===== config.mk =====
export PLATFORM = asap7
export DESIGN_NAME = r4_booth_seq_ctrl
export DESIGN_NICKNAME = d
export VERILOG_FILES = /design/src/rtl/r4_booth_seq_ctrl.sv
export SDC_FILE = /design/constraint.sdc
export NUM_CORES = 1
export LEC_CHECK = 0
export ABC_AREA = 1
export BUFFER_PORTS_ARGS = -buffer_cell BUFx2_ASAP7_75t_R
export CORE_AREA = 2 2 16.8 17
export CORNER = BC
export CTS_CLUSTER_DIAMETER = 15
export DETAILED_ROUTE_END_ITERATION = 7
export DIE_AREA = 0 0 18.8 19
export REMOVE_ABC_BUFFERS = 1
export SYNTH_ARGS = -nofsm -noshare
export SYNTH_HDL_FRONTEND = slang
export SYNTH_SLANG_ARGS = --single-unit

===== constraint.sdc =====
# times in ps, capacitances in fF
create_clock -name clk -period 320 [get_ports clk]
set_clock_uncertainty 15 [all_clocks]
set_input_delay 16 -clock clk [delete_from_list [all_inputs] [get_ports clk]]
set_output_delay 16 -clock clk [all_outputs]
set_load 1 [all_outputs]

===== src/rtl/r4_booth_seq_ctrl.sv =====
// ---------------------------------------------------------------------------
// r4_booth_seq_ctrl
//
// Sequential radix-4 Booth multiplier controller: one signed 16x16 multiply
// per accepted start, retiring two multiplier bits per CALC cycle through a
// shared 18-bit adder. Eight CALC steps produce the signed 32-bit product.
//
// Ports:
//   clk           rising-edge clock
//   rst           synchronous, active-high reset (aborts any operation)
//   start         request, honoured only in IDLE or DONE
//   multiplicand  signed 16-bit M, captured on the accepted start
//   multiplier    signed 16-bit Q, captured on the accepted start
//   product       signed 32-bit M*Q, registered, held until the next result
//   busy          high while in CALC
//   done          one-cycle pulse while in DONE
//
// Build option:
//   R4BOOTH_ZERO_BYPASS_EN  when defined, a start with a zero operand goes
//                           straight to DONE with product 0 (latency 1).
// ---------------------------------------------------------------------------
module r4_booth_seq_ctrl (
  input  logic               clk,
  input  logic               rst,
  input  logic               start,
  input  logic signed [15:0] multiplicand,
  input  logic signed [15:0] multiplier,
  output logic signed [31:0] product,
  output logic               busy,
  output logic               done
);

  typedef enum logic [1:0] {
    IDLE = 2'd0,
    CALC = 2'd1,
    DONE = 2'd2
  } state_t;

  state_t state, state_n;

  logic signed [17:0] acc;
  logic        [15:0] q;
  logic               qm1;
  logic signed [17:0] m18;
  logic        [2:0]  cnt;

  logic               accept;
  logic               bypass;
  logic               last_step;

  logic signed [17:0] addend;
  logic signed [17:0] sum;
  logic signed [17:0] acc_n;
  logic        [15:0] q_n;
  logic               qm1_n;

  // Booth digit selection: the 18-bit sign-extended M keeps 2M and -2M
  // representable even for M = -32768.
  function automatic logic signed [17:0] booth_addend(
    input logic        [2:0]  grp,
    input logic signed [17:0] m
  );
    logic signed [17:0] m2;
    m2 = m <<< 1;
    case (grp)
      3'b001, 3'b010: return m;
      3'b011:         return m2;
      3'b100:         return ~m2 + 18'sd1;
      3'b101, 3'b110: return ~m + 18'sd1;
      default:        return 18'sd0;
    endcase
  endfunction

  // One Booth step: add the digit, then arithmetic shift {S,Q,qm1} right by 2.
  always_comb begin
    addend = booth_addend({q[1], q[0], qm1}, m18);
    sum    = acc + addend;
    acc_n  = {sum[17], sum[17], sum[17:2]};
    q_n    = {sum[1:0], q[15:2]};
    qm1_n  = q[1];
  end

  // Control decode and next state
  always_comb begin
    state_n   = state;
    accept    = start && ((state == IDLE) || (state == DONE));
    last_step = (state == CALC) && (cnt == 3'd7);
    bypass    = 1'b0;
`ifdef R4BOOTH_ZERO_BYPASS_EN
    bypass    = accept && ((multiplicand == 16'sd0) || (multiplier == 16'sd0));
`endif
    case (state)
      IDLE, DONE: begin
        if (accept) state_n = bypass ? DONE : CALC;
        else        state_n = IDLE;
      end
      CALC: begin
        if (last_step) state_n = DONE;
      end
      default: state_n = IDLE;
    endcase
  end

  // State register and registered status flags
  always_ff @(posedge clk) begin
    if (rst) begin
      state <= IDLE;
      busy  <= 1'b0;
      done  <= 1'b0;
    end else begin
      state <= state_n;
      busy  <= (state_n == CALC);
      done  <= (state_n == DONE);
    end
  end

  // Datapath registers; product only moves on the edge entering DONE.
  always_ff @(posedge clk) begin
    if (rst) begin
      acc     <= '0;
      q       <= '0;
      qm1     <= 1'b0;
      m18     <= '0;
      cnt     <= '0;
      product <= '0;
    end else if (accept) begin
      acc <= '0;
      q   <= multiplier;
      qm1 <= 1'b0;
      m18 <= {multiplicand[15], multiplicand[15], multiplicand};
      cnt <= '0;
      if (bypass) product <= '0;
    end else if (state == CALC) begin
      acc <= acc_n;
      q   <= q_n;
      qm1 <= qm1_n;
      cnt <= cnt + 3'd1;
      if (last_step) product <= {acc_n[15:0], q_n};
    end
  end

endmodule


==> results of run 1 <==
final cells by class:
type / instances / area [um^2]
Fill cell: 1176 / 103.5
Multi-Input combinational cell: 505 / 57.18
Sequential cell: 86 / 25.12
Timing Repair Buffer: 233 / 18.24
Inverter: 121 / 5.482
Tap cell: 108 / 3.149
Clock buffer: 12 / 1.662
Clock inverter: 4 / 0.6124
stage by stage:
stage,instances,cell area [um^2],setup slack [ps],util (%),power [mW]
CTS,1046,108.7,-0.6926,50.58,1.179
global placement,929,99.00,-0.04352,46.06,0.8545
floorplan,712,87.25,-92.14,-,0.7881
global route,1069,111.5,-11.54,51.85,1.239
detailed placement,929,99.00,-6.305,46.06,0.8575
finish,1069,111.5,1.908,51.85,1.203
sequential cells by signal (all words and copies together) (netlist names):
signal   cells
product     32
acc         16
m18         16
q           16
cnt          3
done         1
qm1          1
state        1
synth_stat cells (4+ instances only):
cell | instances | share of area (%)
AND2x2 | 26 | 2.5
AND3x1 | 9 | 0.88
AO21x1 | 60 | 5.8
AO221x1 | 14 | 2.3
AOI21x1 | 91 | 12
AOI22x1 | 5 | 0.81
BUFx2 | 25 | 2.0
DFFHQNx1 | 86 | 28
INVx1 | 110 | 5.4
INVx2 | 11 | 0.71
NAND2x1 | 55 | 5.4
NAND2x2 | 12 | 1.9
NAND3x1 | 14 | 2.5
NOR2x1 | 65 | 6.3
NOR2x2 | 9 | 1.5
NOR3x1 | 12 | 2.1
OA21x2 | 34 | 3.9
OAI21x1 | 46 | 6.0
XNOR2x2 | 6 | 1.1
XOR2x1 | 4 | 0.78
XOR2x2 | 24 | 4.3
cells by family (layout without fill, tap and decap cells):
kind of cell	Yosys count	in the layout	share of synthesized area, %
flops	86	86	27.94
xor+xnor	35	35	6.336
compound gates	259	259	31.91
buf+inv	151	370	8.855
fa+ha+maj	3	3	0.5199
simple gates	208	208	24.44
report_power, final:
part	switching, mW	internal, mW
logic	0.243	0.203
registers	0.0243	0.429
clock network	0.160	0.144
layer usage:
| metal | up-vias | track usage [%] |
|---|---|---|
| M1 | 2836 | - |
| M5 | 0 | 2.231 |
| M2 | 3649 | 14.56 |
| M7 | - | 0 |
| M3 | 261 | 14.46 |
| M4 | 73 | 1.413 |
| M6 | 0 | 0 |
final timing paths:
check | startpoint | to | cells past startpoint
worst min register to register | q[13]$_SDFFE_PP0P_ | q[11]$_SDFFE_PP0P_ | 1
worst min-delay path | multiplier[10] | q[10]$_SDFFE_PP0P_ | 6
worst max-delay path | qm1$_SDFFE_PP0P_ | product[28]$_SDFFE_PP0P_ | 15
worst max register to register | qm1$_SDFFE_PP0P_ | product[28]$_SDFFE_PP0P_ | 15
timing repair:
item	CTS	global route
endpoints found under the hold margin	43	0
pin swaps	0	46
endpoints found under the setup margin	13	21
setup buffers	0	23
resized for setup	3	14
hold buffers	101	0
worst register-to-register path: stages, from the launching register on:
cell and delay (ps):
DFFHQNx2 58, NAND2x2 17, NOR2x1 13, BUFx3 20, BUFx3 22, AND2x2 23, INVx1 13, NAND3x1 13
NAND2x1 16, NAND2x1 9, AOI21x1 18, NAND2x1 11, NAND2x1 18, AOI21x1 12, XNOR2x1 21, AOI21x1 11
cells in the final DEF (no fill, tap or decap), types with 3 or more instances in the layout:
cell type	count
AND2x2	24
DFFHQNx2	3
AND3x1	9
AOI22x1	5
XOR2x1	4
DFFHQNx1	83
XOR2x2	24
NOR2x2	10
XNOR2x2	6
OAI22x1	3
NAND3x1	14
BUFx6f	5
AO21x1	60
NOR2x1	64
NAND2x2	17
INVx2	11
AOI21x1	91
OA21x2	34
OA211x2	3
OAI21x1	46
BUFx2	170
BUFx3	58
AO221x1	14
INVx1	109
NOR3x1	12
OR2x2	3
BUFx4	9
NAND2x1	50
==> results.toml, run 1 <==
[clocking]
numClockSinks = 86
clk_path_buf_depth = 2
cts-buffers-inserted = 9
clkSlewWorstSetupHoldPaths_ps = 22
clock_latency_ps = 50
tritoncts = "built"
ctsHtreeMaxLevel = 3
cts_root_buffer_type = "BUFx4"

[worst_setup_path]
required_ps = 344
longest_individual_stage_delay_on_the_worst_path_ps = 58
critPathLaunchType = "flop"
worstPathCellList = "NAND2x2 -> NOR2x1 -> BUFx3 -> BUFx3 -> AND2x2 -> INVx1 -> NAND3x1 -> NAND2x1 -> NAND2x1 -> AOI21x1 -> NAND2x1 -> NAND2x1 -> AOI21x1 -> XNOR2x1 -> AOI21x1"
cp.buffers_inverters = 3
critPathMaxFanout = 9
r2r_setup_slack_ps = 2
path_common_cell = "NAND2x1"
crit_slowest_cell = "DFFHQNx2"
cp-end-kind = "flop"
crit_arrival_ps = 342
critPathTopFamily = "simple AND/OR/NAND/NOR gates"
timing.setup.critical_path_class = "flop to flop"

[logic_synthesis]
netlist-cell-type-count = 34
synth_cells = 742
yosys_most_used_dff = "DFFHQNx1"
asyncSetResetFlopFracSynth_pct = 0
post_synth.cell_area_avg_um2 = 0.1209
synth_warnings = 1
synth_seq_area_share_pct = 27.94
syn_area_um2 = 89.74
yosys_register_bits = 86

[route]
topRoutingLayerUsed = "M5"
m3_length_mm = 1.036
vias_per_cell = 6.379
dr_total_vias = 6819
drt_wl_total_mm = 1.972
route.detailed.drc = 0
m2_length_um = 730
drt_first_iter_violations = 105
detailroute.wirelength.m4_um = 120
final_antenna_net_count = 0
detailedRoute.firstPassIterationCount = 4
routedWlPerCell_um = 1.845

[final_layout]
layout-drive-gt1-share_pct = 40.79
fin_nets = 992
insertedDiodeCount = 0
synth_to_layout_area_growth_pct = 24.19

[sta]
clock.fmax_mhz = 3144
report.final.hold_viol_count = 0
period_needed_ps = 318.1
setup-violations-final = 0
timing_worst_slew_pin_value_ps = 155.7
totalNegativeSetupSlack_ps = 0
rsz0062_at_grt = "yes"
max_slew_margin_pct = 51.35
final-max-slew-violation-count = 0
final.hold.worst_slack_ps = 2.111
final.period_utilization_pct = 99.40

[floorplanning]
design.portCount = 69
placementRows = 54
start_util_pct = 41.75
placeableCoreArea_um2 = 214.9
dieWidth_um = 18.80
fp.dieH_um = 19
floorplan.die_area_um2 = 357.2

[worst_hold_path]
min-delay-path-class = "input port to flop"

[pwr]
worst_ir_drop_vdd_mv = 3.460
power_density_nw_per_um2 = 10790
total_leakage_power_nw = 72.23

[placed_design]
place_congestion = 0.5487
portBuffers = 68
dp.final_hpwl_mm = 1.519

[status]
outcome = "completed"

[grt]
grt_start_max_net_pins = 40
grt_pass1_wl_mm = 3.198
groute.usage.overall_pct = 6.771
grt_pass1_vias = 6626
grt_overflow_total = 0

[flow_run]
timing.max_cap.violations = 0
(Power assumes the default switching activity.)
==> run 2, diff against run 1 <==
Settings changed: SKIP_LAST_GASP set to 1.
Clock period 320 ps to 270 ps, I/O delays scaled along.
==> run 2 against run 1 <==
Net effect:
- the run now ends with negative hold slack, negative setup slack unresolved
- sequential share of layout area shrank 1.3 points
- final area is 6.1% higher
- sequential power increased by 17%
- critical path type unchanged
- critical endpoint is now product[27]$_SDFFE_PP0P_
- largest power group is now combinational logic
- highest routed layer unchanged
==> results.toml, run 2 (same netlist as run 1, synthesis figures left out) <==
[worst_setup_path]
path_common_cell = "OAI21x1"
critPathTopFamily = "simple AND/OR/NAND/NOR gates"
timing.setup.critical_path_class = "flop to flop"
critPathLaunchType = "flop"
crit_slowest_cell = "DFFHQNx2"
critPathMaxFanout = 5
critical_r2r_launch = "q[0]$_SDFFE_PP0P_"
longest_individual_stage_delay_on_the_worst_path_ps = 56
cp-end-kind = "flop"
worstRegToRegCells = 17
required_ps = 293
r2r_setup_slack_ps = -46
cp.buffers_inverters = 3
rr_endpoint = "product[27]$_SDFFE_PP0P_"
worstPathCellList = "NOR2x2 -> NAND2x2 -> BUFx3 -> NOR2x1 -> AOI21x1 -> NAND3x2 -> BUFx3 -> NAND2x1 -> OA21x2 -> OAI21x1 -> INVx2 -> NOR2x2 -> OAI21x1 -> NAND2x1 -> NOR2x1 -> OAI21x1 -> AOI21x1"
crit_arrival_ps = 339

[grt]
grt_start_max_net_pins = 41
groute.usage.overall_pct = 7.152
grt_pass1_wl_mm = 3.382
grt_overflow_total = 0
grt_pass1_vias = 7243

[sta]
max_slew_margin_pct = 53.56
period_needed_ps = 316.1
timing_worst_slew_pin_value_ps = 148.6
final.period_utilization_pct = 117.1
clock.fmax_mhz = 3164
report.final.hold_viol_count = 1
rsz0062_at_grt = "yes"
setup-violations-final = 30
final.hold.worst_slack_ps = -2.216
final-max-slew-violation-count = 0
finalWorstSetupSlack_ps = -46.07

[clocking]
cts_root_buffer_type = "BUFx4"
numClockSinks = 86
ctsHtreeMaxLevel = 3
clock_latency_ps = 51
clkSlewWorstSetupHoldPaths_ps = 22
tritoncts = "built"
clk_path_buf_depth = 2
cts-buffers-inserted = 9

[placed_design]
dp.final_hpwl_mm = 1.579
place_congestion = 0.5672
portBuffers = 68
place_worst_setup_slack_ps = -49.15

[route]
vias_per_cell = 6.335
route.detailed.drc = 0
detailroute.wirelength.m4_um = 118
drt_first_iter_violations = 96
dr_total_vias = 7235
m2_length_um = 761
detailedRoute.firstPassIterationCount = 4
topRoutingLayerUsed = "M5"
drt_wl_total_mm = 2.051
m3_length_mm = 1.099
routedWlPerCell_um = 1.796
final_antenna_net_count = 0

[worst_hold_path]
min_delay_path_depth = 4
holdCritStartpoint = "rst"
min-delay-path-class = "input port to flop"
timing.hold.worst_endpoint = "product[27]$_SDFFE_PP0P_"

[pwr]
power_density_nw_per_um2 = 12300
total_leakage_power_nw = 79.34
clkPwrFrac_pct = 22.4
worst_ir_drop_vdd_mv = 3.318
switchingPower_uw = 532.6
seq_power_share_pct = 36.6
internal-power_uw = 922.0
power.switching_fraction_pct = 36.61
combinational_share_of_power_pct = 41.0

[final_layout]
layout_common_cells = "BUFx2, BUFx3, INVx1"
largest_register_ff_count = 32
registers.top_by_ff_count = "product"
synth_to_layout_area_growth_pct = 31.76
layout-drive-gt1-share_pct = 45.45
fin_nets = 1065
final_common_cell = "BUFx2"
insertedDiodeCount = 0
fillCellCount = 1136

[status]
outcome = "finished, violations left"
failed_checks = "negative hold slack, negative setup slack"

[flow_run]
timing.max_cap.violations = 0

[floorplanning]
design.portCount = 69
fp.dieH_um = 19
start_util_pct = 41.75
dieWidth_um = 18.80
placeableCoreArea_um2 = 214.9
floorplan.die_area_um2 = 357.2
placementRows = 54
-- run 2: layer usage --
metal	vias to the layer above	track usage [%]
M1	2980	-
M2	3917	14.80
M3	271	15.94
M4	67	1.656
M5	0	1.943
M6	0	0
M7	-	0
-- run 2: area by class of cell --
class | count | area, um^2 | share of cell area, %
well taps | 108 | 3.149 | 2.663
multi-input cells | 505 | 57.58 | 48.69
clock inverters | 6 | 1.050 | 0.8878
clock buffers | 10 | 1.152 | 0.9741
inverters | 121 | 5.497 | 4.649
repair buffers | 306 | 24.71 | 20.90
flip-flops and latches | 86 | 25.11 | 21.23
-- run 2: how the worst max path moves through the flow --
| stage | slack [ps] | cells past startpoint | from | end |
|---|---|---|---|---|
| finish | -46 | 17 | q[0]$_SDFFE_PP0P_ | product[27]$_SDFFE_PP0P_ |
| floorplan | -142 | 6 | done$_SDFF_PP0_ | product[14]$_SDFFE_PP0P_ |
| detailed placement | -49 | 14 | q[0]$_SDFFE_PP0P_ | acc[6]$_SDFFE_PP0P_ |
| global route | -57 | 17 | q[0]$_SDFFE_PP0P_ | product[27]$_SDFFE_PP0P_ |
| CTS | -46 | 17 | q[0]$_SDFFE_PP0P_ | product[27]$_SDFFE_PP0P_ |
| global placement | -46 | 14 | q[0]$_SDFFE_PP0P_ | product[22]$_SDFFE_PP0P_ |
-- run 2: tightest hold or removal path: cells and delay by family --
kind	cells	cell delay, ps
AO/OA/AOI/OAI	1	11
buffers and inverters	3	50
-- run 2: power groups by stage --
stage / Combinational (mW) / Sequential (mW) / Clock, mW
after global placement: 0.530 / 0.550 / 0
after global routing: 0.623 / 0.534 / 0.342
after floorplan: 0.377 / 0.557 / 0
final: 0.597 / 0.532 / 0.325
after detailed placement: 0.533 / 0.551 / 0
after CTS: 0.590 / 0.532 / 0.329
-- run 2: timing repair --
item | in CTS | in global routing
setup buffers | 10 | 7
endpoints found under the hold margin | 35 | 0
gates resized for setup | 18 | 5
hold buffers | 111 | 0
setup endpoints to repair | 30 | 30
pin swaps | 45 | 30
-- run 2: through the flow --
stage                     TNS (ps)  power, mW  std cells  util (%)  instance area, um^2
after floorplan              -5876     0.9340        712         -                87.25
after global placement       -1073      1.080       1001     49.12                105.6
after detailed placement     -1136      1.084       1001     49.12                105.6
after CTS                    -1008      1.452       1137     54.66                117.5
after global routing         -1312      1.498       1142     55.01                118.2
final                       -989.2      1.455       1142     55.01                118.2
==> run 3, diff against run 2 <==
Settings changed: CORE_AREA 2 2 16.8 17 to 2 2 15.8 16, DIE_AREA 0 0 18.8 19 to 0 0 17.8 18, PLACE_DENSITY set to 0.71.
==> run 3 against run 2 <==
Net effect:
- critical endpoint is now acc[13]$_SDFFE_PP0P_
- final area hardly changed
- via count is 1.8% lower
- setup slack better by 5.5 ps
- fmax is 1.8% higher
- sequential power hardly changed
- largest cell class unchanged
- the flow finishes with violations (negative setup slack)
- final cell count is 0.18% lower
- count of clock-buffer cells in the layout is 4 higher
- sequential share of layout area hardly changed
- largest power group unchanged
- wire length is 7.4% lower
- combinational power hardly changed
- critical path type unchanged
==> results.toml, run 3 (same netlist as run 1, synthesis figures left out) <==
[clocking]
numClockSinks = 86
cts_root_buffer_type = "BUFx4"
tritoncts = "built"
clock_latency_ps = 50
cts-buffers-inserted = 9
clkSlewWorstSetupHoldPaths_ps = 21
clk_path_buf_depth = 2
ctsHtreeMaxLevel = 3

[final_layout]
synth_to_layout_area_growth_pct = 31.71
count_of_non_filler_cells_in_the_finished_layout = 1140
layout-drive-gt1-share_pct = 44.99
layout_common_cells = "BUFx2, BUFx3, INVx1"
insertedDiodeCount = 0
final_area_um2 = 118.2
registers.top_by_ff_count = "product"
largest_register_ff_count = 32
finalCoreUtilization_pct = 62.58
fin_nets = 1069
final_common_cell = "BUFx2"

[pwr]
worst_ir_drop_vdd_mv = 4.097
power.switching_fraction_pct = 33.49
total_leakage_power_nw = 80.00
combinational_share_of_power_pct = 39.3
design_power_total_mw = 1.515
internal-power_mw = 1.008
clkPwrFrac_pct = 25.5
switchingPower_uw = 507.5
seq_power_share_pct = 35.2
power_density_nw_per_um2 = 12820

[route]
detailedRoute.firstPassIterationCount = 4
vias_per_cell = 6.231
drt_wl_total_mm = 1.900
final_antenna_net_count = 0
route.detailed.drc = 0
drt_first_iter_violations = 103
routedWlPerCell_um = 1.667
dr_total_vias = 7103

[placed_design]
portBuffers = 68
placedCellCount = 1000
place_congestion = 0.5506
placed_area_um2 = 106.1
dp.final_hpwl_mm = 1.447

[sta]
report.final.hold_viol_count = 0
setup-violations-final = 30
period_needed_ps = 310.6
timing_worst_slew_pin_value_ps = 163.1
final.period_utilization_pct = 115.0
final-max-slew-violation-count = 0
finalWorstSetupSlack_ps = -40.61
clock.fmax_mhz = 3219
max_slew_margin_pct = 49.03
rsz0062_at_grt = "yes"

[worst_setup_path]
crit_slowest_cell = "DFFHQNx1"
path_common_cell = "NAND2x1"
critPathTopFamily = "simple AND/OR/NAND/NOR gates"
longest_individual_stage_delay_on_the_worst_path_ps = 46
timing.setup.critical_path_class = "flop to flop"
required_ps = 293
critPathMaxFanout = 5
crit_arrival_ps = 333
critPathLaunchType = "flop"
cp.buffers_inverters = 2
worstPathCellList = "NAND2x2 -> NOR3x2 -> NAND2x2 -> BUFx3 -> OAI21x1 -> NAND2x1 -> NOR2x1 -> OAI21x1 -> NAND2x1 -> NAND2x1 -> INVx1 -> AND2x2 -> AOI21x1 -> XNOR2x2 -> AOI21x1"
cp-end-kind = "flop"

[floorplanning]
design.portCount = 69
floorplan.die_area_um2 = 320.4
start_util_pct = 47.51
dieWidth_um = 17.80
placementRows = 51
placeableCoreArea_um2 = 188.9
fp.dieH_um = 18

[grt]
grt_pass1_wl_mm = 3.160
groute.usage.overall_pct = 7.344
grt_pass1_vias = 7007
grt_start_max_net_pins = 41
grt_overflow_total = 0

[status]
outcome = "finished, violations left"
failed_checks = "negative setup slack"

[worst_hold_path]
min-delay-path-class = "input port to flop"

[flow_run]
timing.max_cap.violations = 0
[run 3: cell count changes in the layout (fill, tap and decap cells not counted), moves of 3 or more]
cell / previous run / this run
AND2x2: 23 / 26
INVx5: 3 / 0
AND2x4: 3 / 0
BUFx6f: 9 / 12
INVx1: 107 / 110
INVx2: 14 / 11
[run 3: final timing paths]
kind	start	end	slack (ps)	cells past startpoint
worst max register to register	m18[0]$_SDFFE_PP0P_	acc[13]$_SDFFE_PP0P_	-41	15
worst min-delay path	rst	product[27]$_SDFFE_PP0P_	5	4
worst min register to register	q[11]$_SDFFE_PP0P_	q[9]$_SDFFE_PP0P_	21	1
worst max-delay path	m18[0]$_SDFFE_PP0P_	acc[13]$_SDFFE_PP0P_	-41	15
[run 3: metal layers]
layer  routed length, um  part of all wire [%]  up-vias  GRT usage [%]
M7                     0                     0        -              0
M6                     0                     0        0              0
M5                    79                   4.2        0          2.147
M4                   125                   6.6       68          1.472
M3                   992                    52      274          16.48
M2                   702                    37     3774          15.15
M1                     -                     -     2987              -
[run 3: per-stage QoR]
stage	setup slack [ps]	setup TNS (ps)	hold slack, ps
6_report	-40.61	-931.6	4.525
5_1_grt	-51.30	-1227	3.176
4_1_cts	-40.97	-898.7	3.098
3_5_place_dp	-50.93	-1082	15.71
3_3_place_gp	-46.64	-993.9	15.06
2_1_floorplan	-142.1	-5876	-6.766
[run 3: layout make-up]
class,instances,area (um^2)
Clock inverter,2,0.1895
Clock buffer,14,2.100
Multi-Input combinational cell,505,57.14
Sequential cell,86,25.11
Fill cell,994,70.67
Timing Repair Buffer,310,25.24
Inverter,121,5.453
Tap cell,102,2.974
[run 3: power by group through the flow]
stage	Combinational, mW	Clock, mW	Sequential [mW]
floorplan	0.377	0	0.557
global placement	0.534	0	0.552
detailed placement	0.536	0	0.552
CTS	0.590	0.387	0.534
global route	0.621	0.401	0.535
finish	0.596	0.386	0.534
[run 3: tightest hold or removal path, cell delays in order]
cell     delay [ps]
BUFx2            10
BUFx2            13
BUFx3            30
AOI21x1          11
[run 3: repair_timing]
item,4_1_cts,5_1_grt
cloned,0,0
endpoints found under the hold margin,35,0
hold buffers,111,0
setup endpoints to repair,30,30
setup buffers,6,7
resized for setup,12,0
pin swaps,43,15
